## src/rtl/fx_arb_if.sv

```systemverilog
`default_nettype none
// fx_arb_if: request/grant bundle between fx_arb (master) and its four requesters (slave). Rev 1.0
interface fx_arb_if;
  logic [3:0] fx_req;
  logic [3:0] fx_done;
  logic [3:0] fx_gnt;
  logic [1:0] fx_owner;
  logic       fx_busy;
  logic       fx_tout;
  logic [7:0] fx_tout_cnt;

  modport master (
    input  fx_req, fx_done,
    output fx_gnt, fx_owner, fx_busy, fx_tout, fx_tout_cnt
  );

  modport slave (
    output fx_req, fx_done,
    input  fx_gnt, fx_owner, fx_busy, fx_tout, fx_tout_cnt
  );
endinterface
`default_nettype wire

```

## src/rtl/fx_arb.sv

```systemverilog
`default_nettype none
// fx_arb: 4-way round-robin bus arbiter with turnaround gap; grant timeout present when
// FX_ARB_TOUT_EN is defined. Rev 1.0
module fx_arb #(
  parameter int GAP_CYC  = 2,
  parameter int TOUT_MAX = 1023
) (
  input  logic     clk_sys,
  input  logic     rst,
  fx_arb_if.master bus
);
  typedef enum logic [1:0] {
    S_IDLE  = 2'd0,
    S_GRANT = 2'd1,
    S_GAP   = 2'd2
  } state_t;

  state_t     state;
  logic [3:0] gnt;
  logic [1:0] owner;
  logic [1:0] last_owner;
  logic       busy;
  logic [3:0] gap_cnt;

  logic [1:0] pick;
  logic [1:0] rr_idx;
  logic       pick_vld;
  logic       gap_last;
  logic       start;
  logic       rel;
  logic       tmo;

  if (GAP_CYC < 1 || GAP_CYC > 15 || TOUT_MAX < 1 || TOUT_MAX > 65535) begin : g_param_check
    $error("fx_arb: GAP_CYC or TOUT_MAX out of range");
  end

  // Descending scan so the requester nearest to last_owner+1 is written last and wins.
  always_comb begin
    pick     = last_owner;
    pick_vld = 1'b0;
    rr_idx   = last_owner;
    for (int k = 3; k >= 0; k--) begin
      rr_idx = last_owner + 2'(k + 1);
      if (bus.fx_req[rr_idx]) begin
        pick     = rr_idx;
        pick_vld = 1'b1;
      end
    end
  end

  assign gap_last = (state == S_GAP) && (gap_cnt == 4'(GAP_CYC - 1));
  // The last gap cycle doubles as the arbitration cycle, so held requests see
  // exactly GAP_CYC idle bus cycles between grants.
  assign start    = pick_vld && ((state == S_IDLE) || gap_last);
  assign rel      = (state == S_GRANT) && (bus.fx_done[owner] || !bus.fx_req[owner]);

  always_ff @(posedge clk_sys) begin
    if (rst) begin
      state      <= S_IDLE;
      gnt        <= 4'b0000;
      owner      <= 2'd3;
      last_owner <= 2'd3;
      busy       <= 1'b0;
      gap_cnt    <= 4'd0;
    end else if (start) begin
      state      <= S_GRANT;
      gnt        <= 4'b0001 << pick;
      owner      <= pick;
      last_owner <= pick;
      busy       <= 1'b1;
    end else begin
      case (state)
        S_IDLE: begin
          busy <= 1'b0;
        end
        S_GRANT: begin
          if (rel || tmo) begin
            state   <= S_GAP;
            gnt     <= 4'b0000;
            gap_cnt <= 4'd0;
          end
        end
        S_GAP: begin
          gap_cnt <= gap_cnt + 4'd1;
          if (gap_last) begin
            state <= S_IDLE;
            busy  <= 1'b0;
          end
        end
        default: begin
          state <= S_IDLE;
          gnt   <= 4'b0000;
          busy  <= 1'b0;
        end
      endcase
    end
  end

`ifdef FX_ARB_TOUT_EN
  logic [15:0] grant_cnt;
  logic        tout;
  logic [7:0]  tout_cnt;

  assign tmo = (state == S_GRANT) && (grant_cnt == 16'(TOUT_MAX - 1));

  // A release by done/req in the same cycle wins over the timeout.
  always_ff @(posedge clk_sys) begin
    if (rst) begin
      grant_cnt <= 16'd0;
      tout      <= 1'b0;
      tout_cnt  <= 8'd0;
    end else begin
      tout <= 1'b0;
      if (start) begin
        grant_cnt <= 16'd0;
      end else if (state == S_GRANT) begin
        grant_cnt <= grant_cnt + 16'd1;
      end
      if (tmo && !rel) begin
        tout <= 1'b1;
        if (tout_cnt != 8'hFF) begin
          tout_cnt <= tout_cnt + 8'd1;
        end
      end
    end
  end

  assign bus.fx_tout     = tout;
  assign bus.fx_tout_cnt = tout_cnt;
`else
  assign tmo             = 1'b0;
  assign bus.fx_tout     = 1'b0;
  assign bus.fx_tout_cnt = 8'd0;
`endif

  assign bus.fx_gnt   = gnt;
  assign bus.fx_owner = owner;
  assign bus.fx_busy  = busy;
endmodule
`default_nettype wire

```

## src/flat_wrapper.sv

```systemverilog
// flat-port wrapper written by rule: the top's interface ports become plain ports
module fx_arb_flat 
#(
  parameter int GAP_CYC  = 2,
  parameter int TOUT_MAX = 1023
)
  (clk_sys, rst, bus_fx_req, bus_fx_done, bus_fx_gnt, bus_fx_owner, bus_fx_busy, bus_fx_tout, bus_fx_tout_cnt);
  fx_arb_if bus_i ();
  input  logic clk_sys;
  input  logic rst;
  input wire logic [$bits(bus_i.fx_req)-1:0] bus_fx_req;
  input wire logic [$bits(bus_i.fx_done)-1:0] bus_fx_done;
  output wire logic [$bits(bus_i.fx_gnt)-1:0] bus_fx_gnt;
  output wire logic [$bits(bus_i.fx_owner)-1:0] bus_fx_owner;
  output wire logic [$bits(bus_i.fx_busy)-1:0] bus_fx_busy;
  output wire logic [$bits(bus_i.fx_tout)-1:0] bus_fx_tout;
  output wire logic [$bits(bus_i.fx_tout_cnt)-1:0] bus_fx_tout_cnt;
  assign bus_i.fx_req = bus_fx_req;
  assign bus_i.fx_done = bus_fx_done;
  assign bus_fx_gnt = bus_i.fx_gnt;
  assign bus_fx_owner = bus_i.fx_owner;
  assign bus_fx_busy = bus_i.fx_busy;
  assign bus_fx_tout = bus_i.fx_tout;
  assign bus_fx_tout_cnt = bus_i.fx_tout_cnt;
  fx_arb #(.GAP_CYC(GAP_CYC), .TOUT_MAX(TOUT_MAX)) u_core (.clk_sys(clk_sys), .rst(rst), .bus(bus_i));
endmodule
```

## config.mk

```make
export PLATFORM = ihp-sg13g2
export DESIGN_NAME = fx_arb_flat
export DESIGN_NICKNAME = d
export VERILOG_FILES = /design/src/rtl/fx_arb_if.sv /design/src/rtl/fx_arb.sv /design/src/flat_wrapper.sv
export SDC_FILE = /design/constraint.sdc
export NUM_CORES = 1
export LEC_CHECK = 0
export BUFFER_PORTS_ARGS = -buffer_cell sg13g2_buf_4
export CAP_MARGIN = 20
export CORE_MARGIN = 20
export CORE_UTILIZATION = 30
export CTS_CLUSTER_DIAMETER = 80
export DETAILED_ROUTE_END_ITERATION = 12
export PLACE_DENSITY = 0.58
export SYNTH_ARGS = -nofsm -noshare
export SYNTH_HDL_FRONTEND = slang
export SYNTH_SLANG_ARGS = --single-unit
export TNS_END_PERCENT = 5
```

## constraint.sdc

```tcl
create_clock -name clk_sys -period 1.3 [get_ports clk_sys]
set_clock_uncertainty 0.15 [all_clocks]
set_input_delay 0.065 -clock clk_sys [delete_from_list [all_inputs] [get_ports clk_sys]]
set_output_delay 0.065 -clock clk_sys [all_outputs]
set_load 0.005 [all_outputs]
```

==> results of run 1 <==
[timing repair]
item / in CTS / in global routing
setup buffers: 0 / 0
setup endpoints to repair: 0 / 1
hold buffers: 1 / 0
hold endpoints to repair: 7 / 0
resized for setup: 0 / 1
[area by class of cell]
| type | count | area [µm²] |
|---|---|---|
| clock buffer | 3 | 43.55 |
| clock inverter | 1 | 5.443 |
| fill | 282 | 2605 |
| inverter | 4 | 21.77 |
| multi-input combinational | 72 | 725.8 |
| sequential | 13 | 636.9 |
| tie | 22 | 159.7 |
| timing repair buffer | 20 | 274.0 |
[layer usage]
layer   up-vias  wire [µm]
Metal2      327       1426
Metal1      392          -
Metal4        0         35
Metal3       12       1364
Metal5        -          0
[cell usage in the layout, fill, tap and decap left out]
master | synthesis | layout
a21o_1 | 2 | 2
a21oi_1 | 9 | 8
a21oi_2 | 0 | 1
a22oi_1 | 1 | 1
and2_1 | 3 | 3
buf_1 | 10 | 1
buf_2 | 0 | 2
buf_4 | 0 | 19
dfrbpq_1 | 13 | 13
dlygate4sd3_1 | 0 | 1
inv_1 | 4 | 5
mux2_1 | 2 | 2
mux2_2 | 1 | 1
mux4_1 | 1 | 1
nand2_1 | 3 | 3
nand2_2 | 1 | 1
nand2b_1 | 6 | 6
nand3_1 | 4 | 4
nand4_1 | 2 | 2
nor2_1 | 9 | 9
nor2b_1 | 7 | 7
nor3_1 | 3 | 3
nor4_1 | 1 | 1
o21ai_1 | 8 | 8
or2_1 | 6 | 6
or3_1 | 1 | 1
or4_1 | 1 | 1
tiehi | 1 | 13
tielo | 1 | 9
xor2_1 | 1 | 1
[cell families after synthesis]
group	synth area share
flip-flops	0.4344
XOR/XNOR	0.009901
AND/OR/NAND/NOR	0.2871
multiplexers	0.06436
AO/OA/AOI/OAI	0.1299
other	0.009901
buffers and inverters	0.06436
[metrics by stage]
stage / worst slack [ns] / instances / hold slack [ns] / area (µm²)
floorplan: 0.1243 / 121 / 0.02198 / 1611
global placement: 0.09285 / 130 / 0.08437 / 1796
detailed placement: 0.1014 / 130 / 0.08488 / 1796
CTS: 0.08421 / 135 / 0.1560 / 1862
global route: 0.01531 / 135 / 0.1713 / 1867
finish: 0.08858 / 135 / 0.1613 / 1867
[path summary, 6_finish.rpt]
kind | startpoint | to
min reg2reg | u_core.bus.fx_gnt[0]$_SDFFE_PP0P_ | u_core.bus.fx_gnt[0]$_SDFFE_PP0P_
max reg2reg | u_core.bus.fx_owner[1]$_SDFFE_PP1P_ | u_core.bus.fx_gnt[2]$_SDFFE_PP0P_
min | u_core.bus.fx_gnt[0]$_SDFFE_PP0P_ | u_core.bus.fx_gnt[0]$_SDFFE_PP0P_
max | u_core.bus.fx_owner[1]$_SDFFE_PP1P_ | u_core.bus.fx_gnt[2]$_SDFFE_PP0P_
[registers in the layout (all words and copies together), names as in the netlist]
signal,flops
u_core.bus.fx_gnt,4
u_core.bus.fx_busy,1
u_core.gap_cnt,4
u_core.bus.fx_owner,2
u_core.state,2
[worst max-delay path: stages (launching register included)]
cell and delay, ns:
dfrbpq_1 0.29, mux4_1 0.32, and2_1 0.14, o21ai_1 0.11, a21oi_1 0.08
[power breakdown]
part,switching (mW),internal [mW],total (mW)
logic,0.121,0.145,0.266
registers,0.0349,0.605,0.640
clock network,0.0865,0.0875,0.174
==> metrics, run 1 <==
FF-to-FF path depth 4; count of final hold-check violations 0; CTS Buf Count 3; initial antenna violation count 0; Static Leakage 171.5 nW; max-fanout violation count 0; headroom to the max-slew limit 0.9243; Max-Cap Viols 0; vias per cell 5.415; utilization after layout 0.4174; post-synthesis cell type count 26; Routability Congestion 0.5374; synth cell count leaders dfrbpq_1 (13), buf_1 (10), a21oi_1 (9), nor2_1 (9), o21ai_1 (8); GR Util Metal3 0.05790; max-slew violations 0; min Tclk post-route 1.211 ns; Rows 17; hold path cells 2; Clock Tree Buf Depth 2; largest area contributor in the netlist dfrbpq_1; post-route ant nets 0; Metal2 GRT Util 0.08333; GR Metal4 Demand/Resource 0; Critical Path End Type register; drt drc 0; most frequent cell after synthesis dfrbpq_1; largest cells by area after synthesis dfrbpq_1 (43%), a21oi_1 (5.6%), buf_1 (5.0%); Seq cells post-synth 13; Crit Path Max Fanout 8; outcome finished clean; CTS clk-pin slew, worst paths 0.05 ns; Synth Area per Inst 14.52 µm²; Tap Count 0; final period utilization 0.9319; required time of the critical path 1.21 ns; diode count 0; Port Buffers 16; final setup fails 0; number of DRC markers in iteration 0 25; Total GRT Usage 0.03453; Most used DFF post-synth dfrbpq_1; Worst IR Drop VDD 2846 µV; r2r setup slk 0.09 ns; Yosys Warn Count 1; Synth Cell Area 0.001466 mm²; CP Class register to register; Pre-antenna DRT Iters 4; Die Y 109.9 µm; Mapped Cells 101; drt wl/cell 20.93 µm; worst min-delay path class register to register; post-synthesis sequential area ratio 0.4344; synthesis-to-layout area growth 27.35%; nets 146; Die X-Extent 109.9 µm; H-tree depth 1; Root Driver buf_4; CTS tree done; PnR Total Power 1.080 mW; number of global-route vias before repair 780; global routing's busiest layer Metal2; Worst-Margin Slew 0.1898 ns; final WL 2825 µm; total gr overflow 0; I/O pin count 26; share of the synthesized area in the top cell type 0.4344; FMAX 825.5 MHz; Initial Util 0.3278; hpwl dp 2287 µm; crit start category register; critical path arrival 1.12 ns; clk sink count 13; pwr/cell area 578.3 mW/mm²; share of cells above drive strength 1 0.1778; via count 731; largest net degree at the start of global routing 9; first-pass GRT wire length 4600 µm; Setup TNS Final 0 ns; core footprint 0.004473 mm²; RSZ-0062 raised after global routing no; later-pin clock latency in the skew report 0.17 ns; full die area 0.01208 mm²
Power figures use the tool's default switching activity.
==> run 2: changes to the inputs <==
- GPL_TIMING_DRIVEN: not set -> 0
- MAX_ROUTING_LAYER: not set -> Metal4
==> run 2 against run 1 <==
  * Fmax decreased by 1.9%
  * Largest cell class unchanged
  * Die area unchanged
  * Global-route usage increased by 1.4 points
  * Critical path type unchanged
==> metrics, run 2 (synthesis results as in run 1) <==
pwr/cell area 560.5 mW/mm² (was 578.3 mW/mm²); vias per cell 4.903 (was 5.415); Metal3 WL 1331 µm (was 1364 µm); Routability Congestion 0.6719 (was 0.5374); initial antenna violation count 0 (unchanged); worst min-delay path class input pin to register (was register to register); CTS clk-pin slew, worst paths 0.05 ns (about the same); Critical Path End Type register (unchanged); Initial Util 0.3278 (unchanged); Die Y 109.9 µm (unchanged); min Tclk post-route 1.235 ns (was 1.211 ns); number of DRC markers in iteration 0 30 (was 25); count of final hold-check violations 0 (unchanged); hpwl dp 2351 µm (was 2287 µm); Crit Path Max Fanout 8 (unchanged); Metal4 WL post-DR 22 µm (was 35 µm); final WL 2885 µm (was 2825 µm); nets 156 (was 146); worst hold slack 0.1469 ns (was 0.1613 ns); Clock Tree Buf Depth 2 (unchanged); commonest non-fill, non-tap cells in the layout buf_4 (19), dfrbpq_1 (13), tiehi (13) (unchanged); critical path arrival 1.14 ns (was 1.12 ns); Placement Cell Area 0.001851 mm² (was 0.001796 mm²); Pre-antenna DRT Iters 4 (unchanged); Worst-Margin Slew 0.2099 ns (was 0.1898 ns); first-pass GRT wire length 4608 µm (was 4600 µm); CTS Buf Count 3 (unchanged); drt drc 0 (unchanged); fill count 290 (was 282); required time of the critical path 1.20 ns (was 1.21 ns); post-route ant nets 0 (unchanged); outcome finished clean (unchanged); utilization after layout 0.4325 (was 0.4174); RSZ-0062 raised after global routing no (unchanged); via count 711 (was 731); full die area 0.01208 mm² (unchanged); later-pin clock latency in the skew report 0.17 ns (about the same); Port Buffers 16 (unchanged); post-route Metal2 wirelength 1531 µm (was 1426 µm); CP Class register to register (unchanged); headroom to the max-slew limit 0.9163 (was 0.9243); crit start category register (unchanged); clk sink count 13 (unchanged); diode count 0 (unchanged); drt wl/cell 19.90 µm (was 20.93 µm); fin area 0.001934 mm² (was 0.001867 mm²); Tap Count 0 (unchanged); FMAX 809.6 MHz (was 825.5 MHz); I/O pin count 26 (unchanged); max-slew violations 0 (unchanged); total gr overflow 0 (unchanged); Worst IR Drop VDD 6666 µV (was 2846 µV); number of global-route vias before repair 750 (was 780); synthesis-to-layout area growth 31.93% (was 27.35%); largest net degree at the start of global routing 9 (unchanged); final period utilization 0.9502 (was 0.9319); share of cells above drive strength 1 0.1586 (was 0.1778); Die X-Extent 109.9 µm (unchanged); H-tree depth 1 (unchanged); final setup fails 0 (unchanged); commonest non-fill, non-tap cell in the layout buf_4 (unchanged); core footprint 0.004473 mm² (unchanged); Max-Cap Viols 0 (unchanged); max-fanout violation count 0 (unchanged); CTS tree done (unchanged); Rows 17 (unchanged); Total GRT Usage 0.04853 (was 0.03453); Static Leakage 166.1 nW (was 171.5 nW); Root Driver buf_4 (unchanged)
## run 2: cell types whose count changed in the layout (fill, tap and decap cells not counted), sizes merged
cell and change:
buf +10
## run 2: final timing paths
kind / slack [ns] / to / startpoint / depth (start not counted)
max: 0.06 / u_core.bus.fx_gnt[2]$_SDFFE_PP0P_ / u_core.bus.fx_owner[1]$_SDFFE_PP1P_ / 4
min: 0.15 / u_core.bus.fx_owner[1]$_SDFFE_PP1P_ / bus_fx_req[0] / 5
max reg2reg: 0.06 / u_core.bus.fx_gnt[2]$_SDFFE_PP0P_ / u_core.bus.fx_owner[1]$_SDFFE_PP1P_ / 4
min reg2reg: 0.16 / u_core.bus.fx_gnt[0]$_SDFFE_PP0P_ / u_core.bus.fx_gnt[0]$_SDFFE_PP0P_ / 2
## run 2: layout make-up
class                           instances  area (µm²)  area share
Clock inverter                          1       5.443    0.002814
Clock buffer                            3       43.55     0.02251
Inverter                                4       21.77     0.01126
Tie cell                               22       159.7     0.08255
Timing Repair Buffer                   20       274.0      0.1417
Buffer                                 10       72.58     0.03752
Sequential cell                        13       636.9      0.3293
Multi-Input combinational cell         72       720.3      0.3724
## run 2: per-stage QoR
| stage | power [mW] | setup TNS (ns) | setup slack [ns] | std cells |
|---|---|---|---|---|
| after floorplan | 0.8066 | 0 | 0.1243 | 121 |
| after global placement | 0.9049 | -0.1938 | -0.05773 | 137 |
| after detailed placement | 0.9093 | -0.1794 | -0.05065 | 138 |
| after CTS | 1.093 | 0 | 0.06709 | 145 |
| after global routing | 1.139 | 0 | 0.01452 | 145 |
| final | 1.084 | 0 | 0.06480 | 145 |
## run 2: worst max-delay path, cell delays in order, from the launching register on
cell and delay, ns:
dfrbpq_1 0.30, mux4_1 0.34, and2_1 0.14, o21ai_1 0.11, a21oi_1 0.08
## run 2: layer usage
metal   vias to the layer above  GRT usage  share of wire
Metal3                        4    0.05377           0.46
Metal5                        -          -              0
Metal4                        0          0         0.0076
Metal1                      412          -              -
Metal2                      295    0.09005           0.53
## run 2: power by group
| group | internal, mW | switching [mW] |
|---|---|---|
| logic | 0.149 | 0.121 |
| clock network | 0.0875 | 0.0858 |
| registers | 0.605 | 0.0359 |
## run 2: what timing repair did
action | 4_1_cts | 5_1_grt
setup buffers | 2 | 0
endpoints found under the hold margin | 5 | 0
hold buffers | 1 | 0
resized for setup | 0 | 0
setup endpoints to repair | 5 | 0
